===== config.mk =====
export PLATFORM = ihp-sg13g2
export DESIGN_NAME = screen_scanner
export DESIGN_NICKNAME = d
export VERILOG_FILES = /design/src/rtl/screen_pkg.sv /design/src/rtl/scan_timing.sv /design/src/rtl/screen_scanner.sv
export SDC_FILE = /design/constraint.sdc
export NUM_CORES = 1
export LEC_CHECK = 0
export BUFFER_PORTS_ARGS = -buffer_cell sg13g2_buf_2
export CAP_MARGIN = 20
export CORE_ASPECT_RATIO = 0.5
export CORE_MARGIN = 25
export CORE_UTILIZATION = 32
export DETAILED_ROUTE_END_ITERATION = 8
export PLACE_DENSITY = 0.58
export SYNTH_ARGS = -nofsm -noshare
export SYNTH_HDL_FRONTEND = slang
export SYNTH_HIERARCHICAL = 1
export SYNTH_SLANG_ARGS = --single-unit

===== constraint.sdc =====
create_clock -name clk -period 1.4 [get_ports clk]
set_input_delay 0.07 -clock clk [delete_from_list [all_inputs] [get_ports clk]]
set_output_delay 0.07 -clock clk [all_outputs]
set_load 0.02 [all_outputs]

===== src/rtl/screen_pkg.sv =====
// Shared geometry, default timing and pipeline constants for the Hack screen scanner.
// Optional inversion (SCREEN_SCAN_INVERT_EN) lives in screen_scanner.
package screen_pkg;

    localparam int SCREEN_W      = 512;
    localparam int SCREEN_H      = 256;
    localparam int WORDS_PER_ROW = 32;
    localparam int ADDR_W        = 13;
    localparam int DATA_W        = 16;

    localparam int H_FP_DEF   = 16;
    localparam int H_SYNC_DEF = 64;
    localparam int H_BP_DEF   = 48;
    localparam int V_FP_DEF   = 10;
    localparam int V_SYNC_DEF = 2;
    localparam int V_BP_DEF   = 33;

    localparam int PIPE_LAT = 3;

    typedef struct packed {
        logic de;
        logic hsync_n;
        logic vsync_n;
        logic frame_start;
    } tctl_t;

    localparam tctl_t CTL_IDLE = '{de: 1'b0, hsync_n: 1'b1, vsync_n: 1'b1, frame_start: 1'b0};

endpackage


===== src/rtl/scan_timing.sv =====
// Raster counters plus active/sync/frame-start decode, all combinational from the counters.
// Zero latency: decode refers to the current counter position; never stalls.
module scan_timing
    import screen_pkg::*;
#(
    parameter int H_ACTIVE = SCREEN_W,
    parameter int H_FP     = H_FP_DEF,
    parameter int H_SYNC   = H_SYNC_DEF,
    parameter int H_BP     = H_BP_DEF,
    parameter int V_ACTIVE = SCREEN_H,
    parameter int V_FP     = V_FP_DEF,
    parameter int V_SYNC   = V_SYNC_DEF,
    parameter int V_BP     = V_BP_DEF,
    parameter int HW       = 10,
    parameter int VW       = 9
) (
    input  logic          clk_i,
    input  logic          rst_ni,
    output logic [HW-1:0] h_cnt_o,
    output logic [VW-1:0] v_cnt_o,
    output logic          active_o,
    output tctl_t         ctl_o
);

    localparam int H_TOTAL = H_ACTIVE + H_FP + H_SYNC + H_BP;
    localparam int V_TOTAL = V_ACTIVE + V_FP + V_SYNC + V_BP;

    logic [HW-1:0] h_cnt_q, h_cnt_d;
    logic [VW-1:0] v_cnt_q, v_cnt_d;
    logic          active;

    always_comb begin
        h_cnt_d = h_cnt_q + 1'b1;
        v_cnt_d = v_cnt_q;
        if (int'(h_cnt_q) == H_TOTAL - 1) begin
            h_cnt_d = '0;
            v_cnt_d = (int'(v_cnt_q) == V_TOTAL - 1) ? '0 : v_cnt_q + 1'b1;
        end
    end

    always_ff @(posedge clk_i or negedge rst_ni) begin
        if (!rst_ni) begin
            h_cnt_q <= '0;
            v_cnt_q <= '0;
        end else begin
            h_cnt_q <= h_cnt_d;
            v_cnt_q <= v_cnt_d;
        end
    end

    always_comb begin
        active            = (int'(h_cnt_q) < H_ACTIVE) && (int'(v_cnt_q) < V_ACTIVE);
        ctl_o.de          = active;
        ctl_o.hsync_n     = !((int'(h_cnt_q) >= H_ACTIVE + H_FP) &&
                              (int'(h_cnt_q) <  H_ACTIVE + H_FP + H_SYNC));
        ctl_o.vsync_n     = !((int'(v_cnt_q) >= V_ACTIVE + V_FP) &&
                              (int'(v_cnt_q) <  V_ACTIVE + V_FP + V_SYNC));
        ctl_o.frame_start = (h_cnt_q == '0) && (v_cnt_q == '0);
    end

    assign h_cnt_o  = h_cnt_q;
    assign v_cnt_o  = v_cnt_q;
    assign active_o = active;

endmodule


===== src/rtl/screen_scanner.sv =====
// Hack screen read-out: address fetch, 1-clk memory wait, bit serialise; syncs delayed to match.
// Latency PIPE_LAT=3 clks counter->outputs; no backpressure. SCREEN_SCAN_INVERT_EN adds per-frame invert.
module screen_scanner
    import screen_pkg::*;
#(
    parameter int H_ACTIVE = SCREEN_W,
    parameter int H_FP     = H_FP_DEF,
    parameter int H_SYNC   = H_SYNC_DEF,
    parameter int H_BP     = H_BP_DEF,
    parameter int V_ACTIVE = SCREEN_H,
    parameter int V_FP     = V_FP_DEF,
    parameter int V_SYNC   = V_SYNC_DEF,
    parameter int V_BP     = V_BP_DEF
) (
    input  logic              clk,
    input  logic              rst_n,
    output logic [ADDR_W-1:0] mem_addr,
    input  logic [DATA_W-1:0] mem_rdata,
`ifdef SCREEN_SCAN_INVERT_EN
    input  logic              invert,
`endif
    output logic              pixel_out,
    output logic              de,
    output logic              hsync_n,
    output logic              vsync_n,
    output logic              frame_start
);

    localparam int H_TOTAL = H_ACTIVE + H_FP + H_SYNC + H_BP;
    localparam int V_TOTAL = V_ACTIVE + V_FP + V_SYNC + V_BP;
    localparam int HW      = $clog2(H_TOTAL);
    localparam int VW      = $clog2(V_TOTAL);
    localparam int WPR     = H_ACTIVE / 16;

    logic [HW-1:0] h_cnt;
    logic [VW-1:0] v_cnt;
    logic          active;
    tctl_t         ctl;

    scan_timing #(
        .H_ACTIVE(H_ACTIVE), .H_FP(H_FP), .H_SYNC(H_SYNC), .H_BP(H_BP),
        .V_ACTIVE(V_ACTIVE), .V_FP(V_FP), .V_SYNC(V_SYNC), .V_BP(V_BP),
        .HW(HW), .VW(VW)
    ) u_timing (
        .clk_i   (clk),
        .rst_ni  (rst_n),
        .h_cnt_o (h_cnt),
        .v_cnt_o (v_cnt),
        .active_o(active),
        .ctl_o   (ctl)
    );

    logic [ADDR_W-1:0] mem_addr_q, mem_addr_d;
    logic [3:0]        hlo_d1_q, hlo_d2_q;
    tctl_t             ctl_d1_q, ctl_d2_q, ctl_q;
    logic              pixel_q, pixel_d;
    logic              inv;

`ifdef SCREEN_SCAN_INVERT_EN
    // Sampled only at counter (0,0) so a toggle never tears a frame.
    logic inv_q;
    always_ff @(posedge clk or negedge rst_n) begin
        if (!rst_n)                inv_q <= 1'b0;
        else if (ctl.frame_start)  inv_q <= invert;
    end
    assign inv = inv_q;
`else
    assign inv = 1'b0;
`endif

    always_comb begin
        mem_addr_d = '0;
        if (active)
            mem_addr_d = ADDR_W'(int'(v_cnt) * WPR + int'(h_cnt) / 16);
        pixel_d = ctl_d2_q.de & (mem_rdata[hlo_d2_q] ^ inv);
    end

    always_ff @(posedge clk or negedge rst_n) begin
        if (!rst_n) begin
            mem_addr_q <= '0;
            hlo_d1_q   <= '0;
            hlo_d2_q   <= '0;
            ctl_d1_q   <= CTL_IDLE;
            ctl_d2_q   <= CTL_IDLE;
            ctl_q      <= CTL_IDLE;
            pixel_q    <= 1'b0;
        end else begin
            mem_addr_q <= mem_addr_d;
            hlo_d1_q   <= h_cnt[3:0];
            hlo_d2_q   <= hlo_d1_q;
            ctl_d1_q   <= ctl;
            ctl_d2_q   <= ctl_d1_q;
            ctl_q      <= ctl_d2_q;
            pixel_q    <= pixel_d;
        end
    end

    assign mem_addr    = mem_addr_q;
    assign pixel_out   = pixel_q;
    assign de          = ctl_q.de;
    assign hsync_n     = ctl_q.hsync_n;
    assign vsync_n     = ctl_q.vsync_n;
    assign frame_start = ctl_q.frame_start;

endmodule


Word level (Yosys, flattened, before mapping)
Cells that the tools add are included.
W data, S select, Z words.
{"block": "op_classes", "mux": 5, "bitwise": 1, "n_reduce_logical": 8, "order_cmp": 7, "add_sub_neg": 3, "n_eq_ne": 2}
{"op": "$lt A10 B10 Y1 const B", "n": 2}
{"op": "$lt A9 B9 Y1 const B", "n": 2}
{"op": "$add A13 B6 Y13", "n": 1}
{"op": "$mux W13", "n": 1}
{"op": "$add A10 B1 Y10 const B", "n": 1}
{"op": "$eq A10 B10 Y1 const B", "n": 1}
{"op": "$ge A10 B10 Y1 const B", "n": 1}
{"op": "$logic_not A10 Y1", "n": 1}
{"op": "$mux W10", "n": 1}
{"op": "$add A9 B1 Y9 const B", "n": 1}
{"op": "$eq A9 B9 Y1 const B", "n": 1}
{"op": "$ge A9 B9 Y1 const B", "n": 1}
{"op": "$logic_not A9 Y1", "n": 1}
{"op": "$mux W9", "n": 1}
{"op": "$lt A4 B5 Y1 const B", "n": 1}
{"op": "$bmux W1 S4", "n": 1}
{"op": "$logic_and A1 B1 Y1", "n": 4}
{"op": "$logic_not A1 Y1", "n": 2}
{"op": "$and A1 B1 Y1", "n": 1}
{"op": "$mux W1", "n": 1}
{"block": "word_totals", "input_bits": 18, "reg_bits": 53, "output_inout_bits": 18}

Depth between registers and ports, before layout
Gate-level depths: netlist (run 1).
{"block": "logic_depth", "word_depth": 3, "depth_mapped": 6, "mapped_depth_nobuf": 5}

By module
The synthesis (run 1) kept the hierarchy.
{"module": "screen_scanner", "area_per_inst_um2": 2300.7, "instances": 1, "cells_each": 81, "seq_area_each_um2": 1665.6}
{"module": "scan_timing", "area_per_inst_um2": 1721.9, "instances": 1, "cells_each": 95, "seq_area_each_um2": 930.8}

Worst setup path after synthesis (run 1)
OpenSTA, ideal clock, no wires.
{"block": "synth_timing", "path_type": "register -> register", "from": "register u_timing.h_cnt_q[0], in the netlist u_timing/h_cnt_o[0]", "to": "register u_timing.v_cnt_q[7], in the netlist u_timing/v_cnt_o[7]", "setup_time_ps": 123, "setup_slack_ps": 294, "period_less_slack_ps": 1106, "arrival_ps": 983, "path_stages_with_launch": 6, "t_required_ps": 1277, "path_cell_list": "dfrbpq_1 and4_2 nand4_1 nor3_1 nand3_1 xnor2_1"}
{"block": "synth_between", "elab_chain_cells": 1}
{"element": "start: declaration", "line": "scan_timing.sv:28", "rtl": "logic [HW-1:0] h_cnt_q, h_cnt_d;"}
{"element": "start signal: assignment", "line": "scan_timing.sv:46", "rtl": "h_cnt_q <= h_cnt_d;"}
{"element": "$eq A10 B10 Y1", "line": "scan_timing.sv:35", "rtl": "if (int'(h_cnt_q) == H_TOTAL - 1) begin"}
{"element": "end signal: assignment", "line": "scan_timing.sv:47", "rtl": "v_cnt_q <= v_cnt_d;"}
{"element": "end: declaration", "line": "scan_timing.sv:29", "rtl": "logic [VW-1:0] v_cnt_q, v_cnt_d;"}
Every way passes these cells.
A chain may end at the register's enable or synchronous reset.

Final worst setup path (run 1)
{"block": "layout_timing", "from": "register u_timing.h_cnt_q[1], in the netlist u_timing/h_cnt_o[1]", "to": "register u_timing.v_cnt_q[8], in the netlist u_timing/v_cnt_o[8]"}
The elaborated chain is that of the path after synthesis.

==> run metrics, run 1 <==
Mapped Avg Cell Area=22.86 µm²; final hold vios=0; # H-tree levels=3; Post-route DRC=0; origin of the critical flop-to-flop path=u_timing/h_cnt_o[1]; maximum vdd drop=~0.0042 V; Gate power share=0.018; Power, Total=0.002876 W; Synth Net Count=194; Clock Latency Late Sink=0.17 ns; Post-Syn Area=approximately 0.004 mm²; First-pass DRT Iterations=4; Yosys reg bits=53; initial antenna violation count=0; Slowest cell on crit path=and4_2; Final #Nets=approximately 250; max-fanout violation count=0; share of layout cells above drive strength 1=0.2194; CP cell instances=and4_2 -> nand4_1 -> buf_2 -> nor4_2 -> xnor2_1 -> nor2_1; Int Power=between 0.002 and 0.003 W; max_cap viols=0; Leak Pwr=between 400 and 500 nW; row count=20; vias per inst=roughly 5.8; element type at the critical path end=flop; clk sinks=53; data required time of the worst path=1.46 ns; Slew HR=0.8947; maximum number of pins on one net before global-route repair=9; first-pass GRT wire length=between 9000 and 10000 µm; critical path class=reg2reg; final setup skew=about 0.0024 ns; Worst setup SP type=flop; gp weighted congestion=0.5241; n_diodes=0; largest area contributor in the netlist=dfrbpq_1; WP buf/inv=1; area share of the leading cell type in the synthesized netlist=0.6455; Die Wd=208.6 µm; status=finished clean; fin crit share=0.9325; dpl hpwl=4707 µm; vias=approximately 1.4k; total CTS buffers=9; clock power share=0.284; die area=roughly 0.027 mm²; Starting Density=0.3369; worst-case clock buffer depth=2; Worst-Margin Slew=~0.26 ns; WL final=about 6100 µm; CP peak stage delay=approximately 0.24 ns; Synthesis Warnings=4; Netlist cell types=25; Layout area overhead=15.29%; Synth area leaders=dfrbpq_1 (65%), xnor2_1 (7.2%), mux2_1 (4.1%); Cells after Synth=roughly 180; vias in the first global route=~1.5k; Metal2 wire length=between 3000 and 4000 µm; setup violators final=0; Critical R2R Capture=u_timing/v_cnt_o[8]; cell with the most instances after synthesis=dfrbpq_1; P_sw=approximately 0.00037 W; clock-pin slew on the worst setup and hold paths=0.03 ns; IO Pins=36; antenna viol nets, final=0; WL Metal4=15 µm; reg2reg path depth=6; CP arrival=1.36 ns; Tap Cells=0; CTS tree=built; Slew Viols, Final=0; pwr/cell area=a little over 600 mW/mm²; top cells by count, synth=dfrbpq_1 (53), xnor2_1 (20), and2_1 (17); PortBufs=35; CP max FO=8; HP Class=in2async; Die Y=between 100 and 150 µm; Largest delay share family, worst path=simple AND/OR/NAND/NOR gates; post-layout minimum cycle time=between 1 and 1.5 ns; r2r setup slk=approximately 0.095 ns; Metal3 routed wirelength=2745 µm; FMAX=approximately 0.77 GHz; core area=0.01194 mm²; WL/cell=about 26 µm; postcts setup bufs=0; Switching Share=0.1273; WHS=0.1504 ns; DRT iter0 DRCs=just under 60; Overflow after GRT=0; Root Buffer=buf_8; main flop type after synthesis=dfrbpq_1; Seq/Total Area, Yosys=0.6455; Tot GR Track Use=0.03280; sequential power share=0.697
-- layout by cell type, fill, tap and decap left out --
master / n
xnor2_1: 20
and4_1: 2
buf_8: 9
nor3_2: 2
nor3_1: 4
dfrbpq_1: 53
mux4_1: 2
nand2_1: 12
nand3_1: 8
o21ai_1: 3
nor4_2: 2
and2_1: 17
nor4_1: 3
inv_1: 12
buf_1: 15
and4_2: 1
xor2_1: 5
or3_1: 1
or2_1: 1
nor2_1: 10
mux2_1: 9
buf_2: 38
nor2b_1: 1
nand4_1: 5
nand2b_1: 2
-- cell type report --
cell class | instances | area (µm²)
Clock buffer | 9 | 212.3
Fill cell | 734 | 7301
Timing Repair Buffer | 53 | 453.6
Sequential cell | 53 | 2596
Multi-Input combinational cell | 110 | 1310
Clock inverter | 3 | 16.33
Inverter | 9 | 48.99
-- worst max path at each step --
| stage | from | endpoint | slack, ns | cells after the start |
|---|---|---|---|---|
| floorplan | u_timing/h_cnt_o[0] | u_timing/v_cnt_o[7] | 0.29 | 5 |
| global placement | u_timing/h_cnt_o[1] | u_timing/v_cnt_o[8] | 0.16 | 6 |
| detailed placement | u_timing/h_cnt_o[1] | u_timing/v_cnt_o[8] | 0.13 | 6 |
| CTS | u_timing/h_cnt_o[1] | u_timing/v_cnt_o[8] | 0.12 | 6 |
| global route | u_timing/h_cnt_o[1] | u_timing/v_cnt_o[4] | -0.009 | 6 |
| finish | u_timing/h_cnt_o[1] | u_timing/v_cnt_o[8] | 0.09 | 6 |
-- logic make-up after synthesis --
kind of cell              synth area share
and+or+nand+nor                     0.1673
DFF                                 0.6455
xor gates and xnor gates           0.09021
buffers and inverters              0.03067
muxes                              0.05954
AOI/OAI and AO/OA                 0.006766
-- power groups by stage --
stage,clock (W),combinational (W),sequential [W]
6_report,0.000818,0.0000527,0.00201
3_3_place_gp,0,0.0000526,0.00202
5_1_grt,0.000898,0.0000597,0.00200
2_1_floorplan,0,0.0000101,0.00202
4_1_cts,0.000842,0.0000547,0.00200
3_5_place_dp,0,0.0000542,0.00202
-- metal layers --
metal | vias to the layer above | track usage | part of all wire
Metal1 | 755 | - | -
Metal2 | 611 | 0.08012 | 0.55
Metal3 | 4 | 0.05421 | 0.45
Metal4 | 0 | 0 | 0.0025
Metal5 | - | 0 | 0
-- repair_timing --
action | CTS | global route
gates resized for setup | 0 | 2
setup endpoints to repair | 0 | 3
hold buffers | 0 | 0
-- through the flow --
step	util	cells	setup TNS (ns)	worst slack, ns	cell area, µm²
global placement	0.3685	225	0	0.1634	4400
detailed placement	0.3685	225	0	0.1285	4400
floorplan	-	176	0	0.2939	4023
global route	0.3885	237	-0.01357	-0.009352	4638
CTS	0.3877	237	0	0.1190	4629
finish	0.3885	237	0	0.09452	4638
-- flip-flops by register name, summed over array words and instances, names as in the netlist --
signal and flops:
frame_start 1, ctl_d2_q 4, mem_addr 13, vsync_n 1, u_timing/h_cnt_o 10, de 1
u_timing/v_cnt_o 9, ctl_d1_q 4, hsync_n 1, hlo_d2_q 4, hlo_d1_q 4, pixel_out 1
-- worst reg2reg max path, stage by stage (launching register included) --
cell and delay (ns):
dfrbpq_1 0.23, and4_2 0.24, nand4_1 0.21, buf_2 0.18
nor4_2 0.17, xnor2_1 0.12, nor2_1 0.04
(Power assumes the default switching activity.)
==> run 2: changes to the inputs <==
--- a/config.mk
+++ b/config.mk
@@ -9,9 +9,9 @@
 export CAP_MARGIN = 20
 export CORE_ASPECT_RATIO = 0.5
 export CORE_MARGIN = 25
-export CORE_UTILIZATION = 32
+export CORE_UTILIZATION = 50
 export DETAILED_ROUTE_END_ITERATION = 8
-export PLACE_DENSITY = 0.58
+export PLACE_DENSITY = 0.81
 export SYNTH_ARGS = -nofsm -noshare
 export SYNTH_HDL_FRONTEND = slang
 export SYNTH_HIERARCHICAL = 1
==> run 2 against run 1 <==
Combinational power increased by 3%. Sequential power about the same. Utilization increased by 21 points. Critical path depth unchanged. Design area decreased by 1.4%. Clock power decreased by 34%. Via count increased by 4.7%. First-iteration DRC count increased by 14%. Non-clock buffer count increased by 3.
==> run metrics, run 2 (same netlist as run 1, synthesis figures left out) <==
row count=16; status=finished clean; final setup skew=between 0.005 and 0.006 ns; post-cts resize count=0; Die Wd=between 150 and 200 µm; gp weighted congestion=~0.56; Metal4 Usage GRT=0; multi-input logic area=between 0.001 and 0.0015 mm²; CP arrival=between 1 and 1.5 ns; share of layout cells above drive strength 1=0.2125; Starting Density=0.5269; vias in the first global route=between 1k and 1.5k; DRT iter0 DRCs=66; die area=approximately 0.02 mm²; data required time of the worst path=about 1.5 ns; critical path class=reg2reg; Layout area overhead=13.62%; dpl hpwl=between 4000 and 5000 µm; core area=0.007635 mm²; maximum number of pins on one net before global-route repair=9; max-fanout violation count=0; Root Buffer=buf_4; most frequent cells in the layout=dfrbpq_1 (53), buf_2 (38), xnor2_1 (20), buf_1 (18), and2_1 (17); CTS Hold Bufs=0; Post-route DRC=0; dpl ws=0.1290 ns; worst-case clock buffer depth=2; Final #Nets=~260; clk sinks=53; non-filler cells, final=240; CTS tree=built; PortBufs=35; fin crit share=0.9341; setup violators final=0; fillcell total=375; final hold vios=0; Leak Pwr=around 220 nW; Tot GR Track Use=0.04242; first-pass GRT wire length=9619 µm; commonest non-fill, non-tap cell in the layout=dfrbpq_1; post-layout minimum cycle time=1.308 ns; vias=roughly 1.4k; register area=0.002596 mm²; Tap Cells=0; Clock Latency Late Sink=0.23 ns; WHS=between 0.07 and 0.08 ns; WL/cell=between 20 and 25 µm; most crowded layer after global routing=Metal2; n_diodes=0; max_cap viols=0; Power, Total=0.002592 W; Die Y=113.4 µm; PnR worst setup slack=approximately 0.09 ns; WL Metal4=131 µm; Slew Viols, Final=0; clock-pin slew on the worst setup and hold paths=~0.050 ns; antenna viol nets, final=0; pwr/cell area=approximately 570 mW/mm²; RSZ-0062 raised after global routing=false; Metal2 wire length=3246 µm; WL final=~5900 µm; CP max FO=8; setup TNS=0 ns; First-pass DRT Iterations=4; # H-tree levels=3; vias per inst=5.975; Overflow after GRT=0; maximum vdd drop=0.009723 V; Slew HR=0.8896; total CTS buffers=9; initial antenna violation count=0; Metal2 global-route usage=0.1124; postcts setup bufs=0; Worst-Margin Slew=0.2769 ns; HP Class=in2async; Metal3 routed wirelength=between 2000 and 3000 µm; Metal3 usage=0.06355; max reg flops=13; FMAX=approximately 0.76 GHz; Worst setup SP type=flop; Post-Place Cells=228; element type at the critical path end=flop; IO Pins=36
==> run 2: cell count changes in the layout (fill, tap and decap cells not counted) <==
cell / change
buf_4: +9
buf_8: -9
buf_1: +3
nor3_1: +1
nor3_2: -1
==> run 2: final timing paths <==
kind,startpoint,endpoint,slack [ns],depth (start not counted)
setup / recovery,u_timing/h_cnt_o[2],u_timing/v_cnt_o[1],0.09,6
hold / removal,rst_n,u_timing/v_cnt_o[1],0.08,1
setup reg to reg,u_timing/h_cnt_o[2],u_timing/v_cnt_o[1],0.09,6
hold reg to reg,ctl_d2_q[1],vsync_n,0.20,0
max in group asynchronous,rst_n,mem_addr[7],0.88,3
min in group clk,ctl_d2_q[1],vsync_n,0.20,0
==> run 2: per-layer routing <==
layer   part of all wire  vias to the layer above
Metal4             0.022                        0
Metal1                 -                      762
Metal3              0.43                       31
Metal5                 0                        -
Metal2              0.55                      641
==> run 2: per-stage QoR <==
step,cell area (µm²),util
global placement,4424,0.5794
global route,4570,0.5986
detailed placement,4424,0.5794
CTS,4570,0.5986
finish,4570,0.5986
floorplan,4023,-
==> run 2: report_power, final <==
group | internal, W | total (W) | switching, W
sequential | 0.00200 | 0.00200 | 0.000000197
clock | 0.000243 | 0.000541 | 0.000297
combinational | 0.0000263 | 0.0000544 | 0.0000281
==> run 2: area by class of cell <==
type / instances / area share
inverters: 9 / 0.01072
repair buffers: 56 / 0.1040
clock inverters: 3 / 0.003573
clock buffers: 9 / 0.02858
flip-flops and latches: 53 / 0.5681
multi-input cells: 110 / 0.2850
==> run 2: critical path: stages, from the launching register on <==
cell,delay (ns)
dfrbpq_1,0.23
and4_2,0.23
nand4_1,0.19
buf_2,0.18
buf_1,0.11
nor3_1,0.13
xor2_1,0.12
==> run 3: changes to the inputs <==
--- a/config.mk
+++ b/config.mk
@@ -5,13 +5,15 @@
 export SDC_FILE = /design/constraint.sdc
 export NUM_CORES = 1
 export LEC_CHECK = 0
-export BUFFER_PORTS_ARGS = -buffer_cell sg13g2_buf_2
+export BUFFER_PORTS_ARGS = -buffer_cell sg13g2_buf_4
 export CAP_MARGIN = 20
 export CORE_ASPECT_RATIO = 0.5
 export CORE_MARGIN = 25
 export CORE_UTILIZATION = 50
 export DETAILED_ROUTE_END_ITERATION = 8
+export HOLD_SLACK_MARGIN = 0.03
 export PLACE_DENSITY = 0.81
+export SKIP_LAST_GASP = 1
 export SYNTH_ARGS = -nofsm -noshare
 export SYNTH_HDL_FRONTEND = slang
 export SYNTH_HIERARCHICAL = 1
==> run 3 against run 2 <==
Global-route usage up 0.14 points. Total power up 0.58%. Largest cell class unchanged. Combinational power rose by 20%. Wire length grew 2.4%. Final cell count grew 0.42%. Via count shrank 2.2%. Critical path depth increased by 1. Highest routed layer unchanged. Maximum frequency rose by 1.6%.
==> run metrics, run 3 (same netlist as run 1, synthesis figures left out) <==
status=finished clean; Die Y=113.4 µm; CP arrival=around 1.4 ns; dpl ws=slightly below 0.06 ns; vias in the first global route=around 1.5k; Gate power share=0.025; vias=between 1k and 1.5k; Post-route DRC=0; data required time of the worst path=approximately 1.5 ns; Metal2 wire length=about 3400 µm; HP Class=reg2reg; dpl hpwl=4718 µm; First-pass DRT Iterations=4; post-layout minimum cycle time=~1.3 ns; WL final=approximately 6100 µm; Root Buffer=buf_4; first-pass GRT wire length=just under 10000 µm; Slew HR=0.8963; setup violators final=0; total CTS buffers=9; Worst-Margin Slew=0.2601 ns; sequential power share=0.766; share of layout cells above drive strength 1=0.2033; fillcell total=between 300 and 400; clock-pin slew on the worst setup and hold paths=approximately 0.05 ns; max reg flops=13; post-cts resize count=0; # H-tree levels=3; final setup skew=approximately 0.0086 ns; highest routed layer=Metal4; initial antenna violation count=0; Tap Cells=0; Switching Share=0.1267; clock power share=0.209; Layout area overhead=18.67%; gp weighted congestion=about 0.57; fin crit share=0.9192; antenna viol nets, final=0; Int Power=roughly 0.0023 W; Overflow after GRT=0; Tot GR Track Use=0.04386; Final #Nets=between 200 and 300; element type at the critical path end=flop; PnR worst setup slack=0.1131 ns; Clock Latency Late Sink=between 0.2 and 0.25 ns; P_sw=between 0.0003 and 0.0004 W; RSZ-0062 raised after global routing=false; Starting Density=0.5269; clk sinks=53; most frequent cells in the layout=dfrbpq_1 (53), buf_4 (44), xnor2_1 (20), buf_1 (20), and2_1 (17); vias per inst=approximately 5.8; n_diodes=0; FMAX=between 0.7 and 0.8 GHz; maximum vdd drop=around 0.0096 V; Slew Viols, Final=0; core area=0.007635 mm²; WL/cell=approximately 25 µm; Leak Pwr=around 210 nW; DRT iter0 DRCs=119; setup TNS=0 ns; max-fanout violation count=0; CTS tree=built; CP max FO=6; pwr/cell area=546.1 mW/mm²; commonest non-fill, non-tap cell in the layout=dfrbpq_1; max_cap viols=0; row count=16; Metal3 routed wirelength=roughly 2600 µm; Worst setup SP type=flop; maximum number of pins on one net before global-route repair=9; IO Pins=36; final hold vios=0; worst-case clock buffer depth=2; PortBufs=35; WL Metal4=around 60 µm; critical path class=reg2reg; Die Wd=176.8 µm; die area=0.02006 mm²
==> run 3: worst paths after layout <==
kind | startpoint | end | slack [ns] | cells past startpoint
worst max-delay path | u_timing/h_cnt_o[2] | u_timing/v_cnt_o[4] | 0.11 | 7
worst min-delay path | hlo_d1_q[0] | hlo_d2_q[0] | 0.20 | 0
worst max register to register | u_timing/h_cnt_o[2] | u_timing/v_cnt_o[4] | 0.11 | 7
worst min register to register | hlo_d1_q[0] | hlo_d2_q[0] | 0.20 | 0
max in group asynchronous | rst_n | mem_addr[5] | 0.46 | 4
min in group asynchronous | rst_n | u_timing/h_cnt_o[0] | 0.42 | 2
==> run 3: what timing repair did <==
| item | in CTS | in global routing |
|---|---|---|
| hold buffers | 0 | 1 |
| setup buffers | 0 | 2 |
| setup endpoints to repair | 0 | 2 |
| hold endpoints to repair | 0 | 4 |
==> run 3: routing by layer <==
metal | up-vias | track usage
Metal5 | - | 0
Metal4 | 0 | 0
Metal3 | 14 | 0.06529
Metal2 | 621 | 0.1168
Metal1 | 768 | -
==> run 3: cell type report <==
cell class              count  area (µm²)  area share
clock buffers               9       130.6     0.02737
flip-flops and latches     53        2596      0.5439
clock inverters             3       16.33    0.003421
repair buffers             57       678.6      0.1422
inverters                   9       48.99     0.01026
multi-input cells         110        1303      0.2729
==> run 3: stage by stage <==
stage | total power [W] | instances | util | instance area [µm²] | hold slack, ns
finish | 0.002607 | 241 | 0.6252 | 4774 | 0.1965
floorplan | 0.002035 | 176 | - | 4023 | 0.1670
global route | 0.002688 | 241 | 0.6252 | 4774 | 0.1982
global placement | 0.002084 | 226 | 0.6019 | 4596 | 0.1839
CTS | 0.002626 | 238 | 0.6212 | 4743 | 0.03131
detailed placement | 0.002086 | 226 | 0.6019 | 4596 | 0.1842
==> run 3: power groups by stage <==
stage                     clock network [W]  registers [W]  logic (W)
final                              0.000545        0.00200  0.0000651
after global placement                    0        0.00202  0.0000615
after CTS                          0.000566        0.00200  0.0000646
after floorplan                           0        0.00202  0.0000101
after detailed placement                  0        0.00202  0.0000640
after global routing               0.000625        0.00199  0.0000705
==> run 3: critical path: stages, from the launching register on <==
cell and delay, ns:
dfrbpq_1 0.23, and4_2 0.23, nand4_1 0.15, buf_2 0.15
buf_1 0.11, nor3_2 0.13, nand2_1 0.09, xnor2_1 0.09
